### config.mk
export PLATFORM = asap7
export DESIGN_NAME = ahb_master_addr_gen
export DESIGN_NICKNAME = d
export VERILOG_FILES = /design/src/rtl/ahb_master_addr_gen.sv
export SDC_FILE = /design/constraint.sdc
export NUM_CORES = 1
export LEC_CHECK = 0
export BUFFER_PORTS_ARGS = -buffer_cell BUFx2_ASAP7_75t_R
export CAP_MARGIN = 20
export CORE_MARGIN = 2
export CORE_UTILIZATION = 50
export CORNER = WC
export CTS_CLUSTER_DIAMETER = 10
export CTS_CLUSTER_SIZE = 16
export DETAILED_ROUTE_END_ITERATION = 7
export PLACE_DENSITY_LB_ADDON = 0.05
export SLEW_MARGIN = 0
export SYNTH_ARGS = -nofsm -noshare
export SYNTH_HDL_FRONTEND = slang
export SYNTH_SLANG_ARGS = --single-unit
### constraint.sdc
# times in ps, capacitances in fF
create_clock -name HCLK -period 690 [get_ports HCLK]
set_input_delay 69 -clock HCLK [delete_from_list [all_inputs] [get_ports HCLK]]
set_output_delay 69 -clock HCLK [all_outputs]
set_load 10 [all_outputs]
### src/rtl/ahb_master_addr_gen.sv
// AHB master address-phase sequencer: turns one burst command into an HTRANS/HADDR sequence.
// Optional AHB_INCR_1KB_SPLIT_EN restarts INCR-type bursts (NONSEQ, HBURST=INCR) at 1KB boundaries.
module ahb_master_addr_gen #(
  parameter int ADDR_WIDTH = 32,
  parameter int LEN_WIDTH  = 8
) (
  input  logic                  HCLK,
  input  logic                  HRESET,
  input  logic                  cmd_valid,
  output logic                  cmd_ready,
  input  logic [ADDR_WIDTH-1:0] cmd_addr,
  input  logic [2:0]            cmd_burst,
  input  logic [2:0]            cmd_size,
  input  logic                  cmd_write,
  input  logic [LEN_WIDTH-1:0]  cmd_len,
  input  logic                  HREADY,
  input  logic [1:0]            HRESP,
  output logic [1:0]            HTRANS,
  output logic [ADDR_WIDTH-1:0] HADDR,
  output logic [2:0]            HBURST,
  output logic [2:0]            HSIZE,
  output logic                  HWRITE,
  output logic                  beat_acc,
  output logic                  burst_done,
  output logic                  burst_err
);

  localparam int CW = (LEN_WIDTH > 5) ? LEN_WIDTH : 5;

  typedef enum logic [1:0] {TR_IDLE = 2'd0, TR_BUSY = 2'd1, TR_NONSEQ = 2'd2, TR_SEQ = 2'd3} htrans_t;
  typedef enum logic [2:0] {SINGLE = 3'd0, INCR = 3'd1, WRAP4 = 3'd2, INCR4 = 3'd3,
                            WRAP8 = 3'd4, INCR8 = 3'd5, WRAP16 = 3'd6, INCR16 = 3'd7} hburst_t;
  typedef enum logic [2:0] {BYTE = 3'd0, HALF_WORD = 3'd1, WORD = 3'd2} hsize_t;
  typedef enum logic [1:0] {OKAY = 2'd0, ERROR = 2'd1, RETRY = 2'd2, SPLIT = 2'd3} hresp_t;
  typedef enum logic [1:0] {ST_IDLE, ST_ADDR, ST_DRAIN} state_t;

  state_t                state;
  logic [CW-1:0]         remain;
  logic                  is_wrap;
  logic                  err_wait;
  logic [ADDR_WIDTH-1:0] wrap_mask;
  logic [ADDR_WIDTH-1:0] step;
  logic [ADDR_WIDTH-1:0] next_addr;
  logic [ADDR_WIDTH-1:0] cap_addr;
  logic [ADDR_WIDTH-1:0] cap_mask;
  logic [CW-1:0]         cap_beats;
  logic                  cap_wrap;
  logic                  cmd_fire;
  logic                  split_here;

  assign cmd_fire = cmd_valid && cmd_ready;
  assign step     = ADDR_WIDTH'(1) << HSIZE;
  assign cap_addr = cmd_addr & ~((ADDR_WIDTH'(1) << cmd_size) - ADDR_WIDTH'(1));
  assign cap_wrap = (cmd_burst == WRAP4) || (cmd_burst == WRAP8) || (cmd_burst == WRAP16);
  assign cap_mask = (ADDR_WIDTH'(cap_beats) << cmd_size) - ADDR_WIDTH'(1);
  assign beat_acc = ((HTRANS == TR_NONSEQ) || (HTRANS == TR_SEQ)) && HREADY;

  // Wrapping bursts keep the upper bits and let only the in-boundary bits roll over.
  always_comb begin
    next_addr = HADDR + step;
    if (is_wrap) begin
      next_addr = (HADDR & ~wrap_mask) | ((HADDR + step) & wrap_mask);
    end
  end

  always_comb begin
    cap_beats = CW'(1);
    case (cmd_burst)
      INCR:          if (cmd_len != '0) cap_beats = CW'(cmd_len);
      WRAP4, INCR4:  cap_beats = CW'(4);
      WRAP8, INCR8:  cap_beats = CW'(8);
      WRAP16, INCR16: cap_beats = CW'(16);
      default:       cap_beats = CW'(1);
    endcase
  end

`ifdef AHB_INCR_1KB_SPLIT_EN
  assign split_here = !is_wrap && (next_addr[9:0] == 10'd0);
`else
  assign split_here = 1'b0;
`endif

  always_ff @(posedge HCLK) begin
    if (HRESET) begin
      state      <= ST_IDLE;
      cmd_ready  <= 1'b1;
      HTRANS     <= TR_IDLE;
      HADDR      <= '0;
      HBURST     <= SINGLE;
      HSIZE      <= BYTE;
      HWRITE     <= 1'b0;
      remain     <= '0;
      is_wrap    <= 1'b0;
      wrap_mask  <= '0;
      err_wait   <= 1'b0;
      burst_done <= 1'b0;
      burst_err  <= 1'b0;
    end else begin
      burst_done <= 1'b0;
      burst_err  <= 1'b0;
      case (state)
        ST_IDLE: begin
          if (cmd_fire) begin
            if (cmd_size > WORD) begin
              burst_done <= 1'b1;
              burst_err  <= 1'b1;
            end else begin
              state     <= ST_ADDR;
              cmd_ready <= 1'b0;
              HTRANS    <= TR_NONSEQ;
              HADDR     <= cap_addr;
              HBURST    <= cmd_burst;
              HSIZE     <= cmd_size;
              HWRITE    <= cmd_write;
              remain    <= cap_beats;
              is_wrap   <= cap_wrap;
              wrap_mask <= cap_mask;
              err_wait  <= 1'b0;
            end
          end
        end
        // After the first ERROR cycle the bus is idled; the second cycle (HREADY high) ends the command.
        ST_ADDR, ST_DRAIN: begin
          if (err_wait) begin
            if (HREADY) begin
              state      <= ST_IDLE;
              cmd_ready  <= 1'b1;
              err_wait   <= 1'b0;
              burst_done <= 1'b1;
              burst_err  <= 1'b1;
            end
          end else if ((HRESP == ERROR) && !HREADY) begin
            err_wait <= 1'b1;
            HTRANS   <= TR_IDLE;
          end else if (HREADY) begin
            if (state == ST_DRAIN) begin
              state      <= ST_IDLE;
              cmd_ready  <= 1'b1;
              burst_done <= 1'b1;
            end else if (remain == CW'(1)) begin
              HTRANS <= TR_IDLE;
              state  <= ST_DRAIN;
            end else begin
              remain <= remain - CW'(1);
              HADDR  <= next_addr;
              if (split_here) begin
                HTRANS <= TR_NONSEQ;
                HBURST <= INCR;
              end else begin
                HTRANS <= TR_SEQ;
              end
            end
          end
        end
        default: state <= ST_IDLE;
      endcase
    end
  end

endmodule

---- After elaboration in Yosys (flattened, before gate mapping) ----
Cells that the tools add are included.
Widths: inputs -> output; s select.
storage, ports and cells
  register bits ........................... 88
  input port bits ......................... 53
  logic and storage cells ................. 132
operators by class
  $add $sub $neg .......................... 4
  magnitude comparators ................... 1
  equality and inequality tests ........... 26
  shifts and indexed selects .............. 3
  mux-type cells .......................... 58
  bitwise gates (word level) .............. 7
  reduce and logical (&&, ||, !) cells .... 20
operators by type and width
  operator               number
  $mux 32                8
  $and 32x32->32         3
  $mux 8                 8
  $not 32->32            2
  $pmux 32 s2            1
  $shl 1x3->32 const A   2
  $sub 32x1->32 const B  2
  $add 32x32->32         1
  $or 32x32->32          1
  $pmux 8 s4             1
  $shl 8x3->32           1
  $mux 2                 15
  $mux 1                 18
  $pmux 8 s2             1
  $ne 3x3->1 const B     5
  $ne 2x2->1 const B     7
  $eq 3x3->1 const B     4
  $reduce_and 6->1       2
  $eq 8x1->1 const B     1
  $pmux 1 s2             4
  $pmux 2 s2             2
  $reduce_and 8->1       1
  $reduce_bool 8->1      1
  $reduce_or 2->1        4
  15 further kinds       24

---- Logic depth before layout (Yosys ltp) ----
Gate-level depths: netlist (run 1).
  word-level depth ........................ 11
  gate-level depth with buffers ........... 15
  gate-level depth less buffers ........... 12

---- Worst setup path before layout (run 1) ----
No wires, ideal clock.
  kind .................................... flip-flop to flip-flop
  from .................................... register HADDR[0]
  to ...................................... register HADDR[20]
  data arrival time ....................... 705.6 ps
  slack ................................... -24.1 ps
  stages on the path, launching flop included .. 14
  period minus slack after synthesis ...... 714.1 ps
  path through ............................ DFFHQNx1 > INVx1 > AND2x2 > INVx1 > FAx1 > OA211x2 > AOI22x1 > OA211x2 > OR2x2 > OA21x2 > BUFx2 > OR4x1 > OA211x2 > BUFx2
on the way
  longest elaborated chain between the ends .. 10
RTL lines
  what                    line    text
  from (decl)             19      output logic [ADDR_WIDTH-1:0] HADDR,
  from (signal assigned)  111     HADDR <= cap_addr;
  from (signal assigned)  145     HADDR <= next_addr;
  $add 32x32->32 (*)      60, 62
  $and 32x32->32          62      next_addr = (HADDR & ~wrap_mask) | ((HADDR + step) & wrap_mask);
  $or 32x32->32           62
  $mux 32 (*)             61      if (is_wrap) begin
  $mux 32 (*)             140     end else if (remain == CW'(1)) begin
  $mux 32 (*)             136     if (state == ST_DRAIN) begin
  $mux 32 (*)             135     end else if (HREADY) begin
  $mux 32 (*)             132     end else if ((HRESP == ERROR) && !HREADY) begin
  $mux 32 (*)             124     if (err_wait) begin
  $pmux 32 s2 (*)         101     case (state)
Mark *: on every way between the ends. The rest lies on a longest branch, timed or not. The select of a mux whose other input is x is not followed.
A chain may end at the register's enable or synchronous reset.

---- Worst setup path in the final report (run 1) ----
  from .................................... register HSIZE[1]
  to ...................................... register HADDR[26]
on the way
  longest elaborated chain between the ends .. 11
RTL lines
  what                    line    text
  from (decl)             21      output logic [2:0] HSIZE,
  from (signal assigned)  113     HSIZE <= cmd_size;
  $shl 1x3->32 (*)        52      assign step = ADDR_WIDTH'(1) << HSIZE;
  $add 32x32->32 (*)      60, 62
  $and 32x32->32          62
  $or 32x32->32           62
  $mux 32 (*)             61
  $mux 32 (*)             140
  $mux 32 (*)             136
  $mux 32 (*)             135
  $mux 32 (*)             132
  $mux 32 (*)             124
  $pmux 32 s2 (*)         101
Marks and branches as above.

==> results.md, run 1 <==
* Min Hold Slack at between 20 and 25 ps
* Crit path launch type: flop
* Final Power at ~280 uW
* Outcome: finished clean
* VDD IR max at 928 uV
* Flops & latches, synth at roughly 70
* Static Leak at 1110 nW
* Max_slew headroom at 0.146
* Clock sinks at just over 70
* H-tree Lvls at 3
* DR WL/cell at 2.44 um
* Reg2reg path depth at 11
* CTS buffer count at 9
* Final nets at between 800 and 900
* Max Freq at around 1.6 GHz
* Pint at approximately 170 uW
* Post-Synthesis Cells at 750
* Setup crit end kind: flop
* Final setup viols at 0
* Hold endpoint: HADDR[17]$_SDFFE_PP0P_
* Kind of critical path: reg2reg
* DRT iter0 DRCs at between 200 and 250
* CTS tree: done
* Fin cells at 896
* Sequential power share at 0.414
* Total track usage at 0.0900
* Clk Latency, worst-skew pair at between 90 and 100 ps
* Sw power at roughly 100 uW
* FF-to-FF setup slack at around 56 ps
* Starting Density at 0.515
* RR Endpoint: HADDR[26]$_SDFFE_PP0P_
* Worst Hold Path Cells at 3
* CTS Buffer Depth at 2
* Area contributors post-synth: DFFHQNx1 25%, AO21x1 8.4%, BUFx2 5.4%, OR3x1 5.4%, OA211x2 4.8%
* DRC Markers at 0
* Core Rows at 47
* Worst R2R Start: HSIZE[1]$_SDFFE_PP0P_
* Clock Root Buffer: BUFx4
* DR pass1 iterations at 4
* GR Overflow Total at 0
* Max-cap violations at 0
* Syn nets at around 800
* Cts hold-fix bufs at 0
* Drt via density at roughly 8
* Final GP Congestion at just under 0.6
* Chip height at 17.0 um
* Number of global-route vias before repair at approximately 6600
* Async SR Flop Fraction at 0
* Main flop type after synthesis: DFFHQNx1
* Final hold vios at 0
* Dpl cells at between 800 and 900
* Number of synthesis warnings at 1
* Vias at around 7000
* Post-CTS Setup Repair Bufs at 0
* Reg clk slew, reported paths at 38 ps
* WL final at 2180 um
* RSZ-0062 raised after global routing: false
* Largest net degree at the start of global routing at 54
* ANT nets after route at 0
* Slew at the pin closest to its max-slew limit at approximately 270 ps
* Total negative setup slack at 0 ps
* PortBufs at slightly below 100
* Average size of a mapped cell at 0.112 sq um
* Most instantiated cells after synthesis: 81 x AO21x1, 75 x INVx1, 71 x DFFHQNx1, 63 x BUFx2, 52 x OR3x1
* Seq/Total Area, Yosys at 0.245
* Core area at around 160 sq um
* Max-slew violation count at 0
* Synthesis-to-layout area growth at 8.19%
* Top Ports at between 90 and 100
* Count leader, synth: AO21x1
* Diode count at 0
* Cts repair resizes at 0
* Worst EP arrival at around 710 ps
* Area leader, netlist: DFFHQNx1
* Worst hold start: cmd_addr[17]
* Mapped cell area at 84.3 sq um
* First-pass GRT wire length at 3380 um
* Die area at 289 sq um
* Sw frac at 0.370
* Detailed Place HPWL at 1610 um
* Top-area cell type share of the netlist area at 0.245
* Data required time of the critical path at approximately 760 ps
* Power share of the clock group at 0.238
* Comb power frac at 0.349
* Die Wd at 17.0 um
* Synth cell types at 39
* Fin crit period at between 600 and 700 ps
* Min-delay worst type: in2reg
* PwrDens at slightly above 3000 nW/um^2
* Fin crit share at 0.919
* Clock skew at about 7.1 ps
* Layout cell share with drive strength beyond 1 at 0.345
* Crit Path Max Fanout at 9
-- flip-flops by register name (all words and copies together) (netlist names) --
signal      flops
cmd_ready       1
HADDR          32
burst_done      1
HTRANS          2
is_wrap         1
wrap_mask      15
HWRITE          1
burst_err       1
HSIZE           3
err_wait        1
HBURST          3
state           2
remain          8
-- cells by family after synthesis --
group,synth area share
AOI/OAI and AO/OA,0.287
adders and majority gates,0.00398
DFF,0.245
xor gates and xnor gates,0.0285
buffers and inverters,0.111
and+or+nand+nor,0.324
-- power groups by stage --
stage                     logic, mW  registers, mW  clock network, mW
after floorplan              0.0840          0.115                  0
after detailed placement     0.0960          0.118                  0
after CTS                    0.0963          0.114             0.0667
final                        0.0962          0.114             0.0656
after global placement       0.0954          0.118                  0
after global routing          0.100          0.115             0.0697
-- critical path, stage by stage, from the launching register on --
cell and delay, ps:
DFFHQNx1 101, AND3x1 51, AND2x2 34, INVx2 13, FAx1 61, OA211x2 64
AOI22x1 22, OA211x2 64, OA31x2 60, OR4x1 71, OAI22x1 25, AO32x1 46
-- placed cells by master, fill, tap and decap left out, drive strengths merged --
| master | count |
|---|---|
| AOI22 | 2 |
| OAI21 | 16 |
| NAND3 | 7 |
| AND5 | 2 |
| OAI22 | 6 |
| AO21 | 81 |
| AOI21 | 16 |
| DFFHQN | 71 |
| AND2 | 24 |
| OA211 | 35 |
| OA22 | 3 |
| FA | 1 |
| AO32 | 8 |
| BUF | 123 |
| NOR3 | 5 |
| INV | 86 |
| AOI211 | 4 |
| OR3 | 52 |
| NAND2 | 33 |
| NOR2 | 38 |
| AND4 | 19 |
| AO211 | 1 |
| AO22 | 1 |
| AO31 | 2 |
| MAJ | 1 |
| AND3 | 34 |
| OA31 | 2 |
| OA21 | 34 |
| OR5 | 16 |
| OR4 | 33 |
| XNOR2 | 14 |
| XOR2 | 1 |
| OR2 | 22 |
| AO221 | 9 |
-- layer usage --
layer	wire length (um)	global-route usage	vias to the layer above	share of wire
M1	-	-	2755	-
M2	849	0.205	3877	0.39
M3	1060	0.182	435	0.48
M4	200	0.0221	67	0.092
M5	74	0.0252	0	0.034
M6	0	0	0	0
M7	0	0	-	0
-- layout make-up --
| type | instances | area (sq um) |
|---|---|---|
| sequential | 71 | 20.7 |
| fill | 984 | 72.5 |
| clock buffer | 12 | 1.36 |
| tap | 94 | 2.74 |
| timing repair buffer | 111 | 8.15 |
| clock inverter | 4 | 0.321 |
| inverter | 82 | 3.73 |
| multi-input combinational | 522 | 54.3 |
-- worst max-delay path by stage --
stage	start	end	slack (ps)	cells after the start
3_5_place_dp	HSIZE[1]$_SDFFE_PP0P_	HADDR[26]$_SDFFE_PP0P_	61	11
5_1_grt	HSIZE[1]$_SDFFE_PP0P_	HADDR[26]$_SDFFE_PP0P_	32	11
2_1_floorplan	HSIZE[1]$_SDFFE_PP0P_	HADDR[20]$_SDFFE_PP0P_	-0.2	14
6_report	HSIZE[1]$_SDFFE_PP0P_	HADDR[26]$_SDFFE_PP0P_	56	11
4_1_cts	HSIZE[1]$_SDFFE_PP0P_	HADDR[26]$_SDFFE_PP0P_	56	11
3_3_place_gp	HSIZE[1]$_SDFFE_PP0P_	HADDR[26]$_SDFFE_PP0P_	77	11
-- per-stage QoR --
stage	cell area [sq um]	worst slack, ps	utilization
after CTS	91.3	56.4	0.557
after global placement	89.6	76.7	0.547
after global routing	91.3	32.5	0.557
after detailed placement	89.6	60.8	0.547
after floorplan	84.5	-0.208	-
final	91.3	56.0	0.557
Power figures use the tool's default switching activity.
==> inputs of run 2 (changes only) <==
--- a/config.mk
+++ b/config.mk
@@ -7,8 +7,10 @@
 export LEC_CHECK = 0
 export BUFFER_PORTS_ARGS = -buffer_cell BUFx2_ASAP7_75t_R
 export CAP_MARGIN = 20
+export CELL_PAD_IN_SITES_DETAIL_PLACEMENT = 1
+export CELL_PAD_IN_SITES_GLOBAL_PLACEMENT = 2
 export CORE_MARGIN = 2
-export CORE_UTILIZATION = 50
+export CORE_UTILIZATION = 33
 export CORNER = WC
 export CTS_CLUSTER_DIAMETER = 10
 export CTS_CLUSTER_SIZE = 16
==> run 2 against run 1 <==
Global-route usage shrank 1.5 points. Clock power is 17% higher. Power increased by 4.7%. Critical path type unchanged.
==> results.md, run 2 (synthesized netlist as in run 1, its figures left out) <==
* DRC Markers at 0
* CP endpoint: HADDR[12]$_SDFFE_PP0P_
* Die Wd at approximately 20 um
* Worst EP arrival at 732 ps
* PwrDens at roughly 3100 nW/um^2
* Kind of critical path: reg2reg
* RSZ-0062 raised after global routing: false
* H-tree Lvls at 3
* Max_slew headroom at 0.256
* Crit Path Max Fanout at 9
* Detailed Place HPWL at ~1900 um
* Slew at the pin closest to its max-slew limit at between 200 and 250 ps
* Data required time of the critical path at 778 ps
* Post-CTS Setup Repair Bufs at 0
* Vias at around 7000
* Synthesis-to-layout area growth at 9.91%
* Starting Density at 0.338
* Crit path launch type: flop
* DRT iter0 DRCs at between 100 and 150
* Max FFs per register at 32
* Cts hold-fix bufs at 0
* Clock skew at roughly 7.5 ps
* Crit. Startpoint: HSIZE[1]$_SDFFE_PP0P_
* Drt via density at between 7 and 8
* Die area at 399 sq um
* Layout cell share with drive strength beyond 1 at 0.349
* Final Instance Area at a little over 90 sq um
* Largest net degree at the start of global routing at 54
* Max Freq at 1.55 GHz
* Diode count at 0
* Most frequent cells in the layout: 115 x BUFx2, 81 x AO21x1, 72 x INVx1, 71 x DFFHQNx1, 52 x OR3x1
* Register with the most flip-flops: HADDR
* Setup ws final at between 40 and 50 ps
* CTS tree: done
* Clock sinks at 71
* Number of global-route vias before repair at approximately 6900
* Fin crit period at 644 ps
* Max-slew violation count at 0
* PortBufs at between 90 and 100
* Total track usage at 0.0747
* Reg2reg path depth at 11
* Top Ports at roughly 100
* DR pass1 iterations at 4
* VDD IR max at between 600 and 700 uV
* Final Core Density at 0.372
* FF-to-FF setup slack at 46 ps
* Min-delay worst type: in2reg
* Final nets at roughly 860
* Pre-CTS WS at ~50 ps
* Chip height at 20.0 um
* Core area at approximately 250 sq um
* CTS buffer count at 9
* Max-cap violations at 0
* Setup crit end kind: flop
* CTS Buffer Depth at 2
* Fin crit share at 0.933
* Final GP Congestion at 0.562
* WL final at 2580 um
* Static Leak at ~1100 nW
* DR WL/cell at 2.79 um
* First-pass GRT wire length at roughly 3900 um
* Worst R2R Start: HSIZE[1]$_SDFFE_PP0P_
* RR Endpoint: HADDR[12]$_SDFFE_PP0P_
* Reg clk slew, reported paths at 37 ps
* GR Overflow Total at 0
* Clock Root Buffer: BUFx4
* Commonest non-fill, non-tap cell in the layout: BUFx2
* Final setup viols at 0
* Final hold vios at 0
* Outcome: finished clean
* ANT nets after route at 0
* Core Rows at 58
* Top Registers: HADDR: 32 flops, wrap_mask: 15 flops, remain: 8 flops
* Placed cell area at between 90 and 100 sq um
* Clk Latency, worst-skew pair at 94 ps
* Cts repair resizes at 0
run 2: cell count changes in the layout (fill, tap and decap cells not counted), sizes merged:
cell,delta
INV,-3
BUF,+8
run 2: worst min path at each step:
stage                     slack (ps)  cells past startpoint                       start                         end
after floorplan                   77                      1  wrap_mask[11]$_SDFFE_PP0P_  wrap_mask[11]$_SDFFE_PP0P_
after global placement            80                      1  wrap_mask[13]$_SDFFE_PP0P_  wrap_mask[13]$_SDFFE_PP0P_
after detailed placement          80                      1  wrap_mask[14]$_SDFFE_PP0P_  wrap_mask[14]$_SDFFE_PP0P_
after CTS                         16                      3                cmd_addr[17]      HADDR[17]$_SDFFE_PP0P_
after global routing              14                      3                cmd_addr[17]      HADDR[17]$_SDFFE_PP0P_
final                             20                      3                cmd_addr[17]      HADDR[17]$_SDFFE_PP0P_
run 2: cell type report:
| class | instances | area (sq um) |
|---|---|---|
| Fill cell | 1609 | 157 |
| Multi-Input combinational cell | 522 | 54.3 |
| Sequential cell | 71 | 20.7 |
| Timing Repair Buffer | 117 | 8.65 |
| Inverter | 82 | 3.73 |
| Tap cell | 116 | 3.38 |
| Clock buffer | 14 | 1.91 |
| Clock inverter | 1 | 0.0729 |
run 2: power by group:
group / internal [mW] / switching (mW) / leakage (nW)
Clock: 0.0418 / 0.0348 / 36.2
Sequential: 0.106 / 0.00843 / 188
Combinational: 0.0379 / 0.0588 / 902
run 2: metrics by stage:
stage	total power, mW	setup TNS [ps]	std cells	hold WS [ps]
CTS	0.291	0	923	15.5
global route	0.298	0	923	14.2
floorplan	0.199	-0.208	750	76.7
global placement	0.216	0	908	79.8
finish	0.289	0	923	20.0
detailed placement	0.217	0	908	80.4
run 2: metal layers:
metal / vias to the layer above / track usage / routed length (um)
M1: 2766 / - / -
M2: 4063 / 0.170 / 1090
M3: 310 / 0.152 / 1250
M4: 75 / 0.0221 / 170
M5: 0 / 0.0172 / 71
M6: 0 / 0 / 0
M7: - / 0 / 0
run 2: worst max-delay path: stages, from the launching register on:
cell and delay (ps):
DFFHQNx1 109, AND3x1 56, AND2x2 35, INVx2 13, FAx1 62, OA211x2 64, AOI22x1 21, OA211x2 63
OA31x2 59, OR5x1 76, OA21x2 31, OA211x2 48
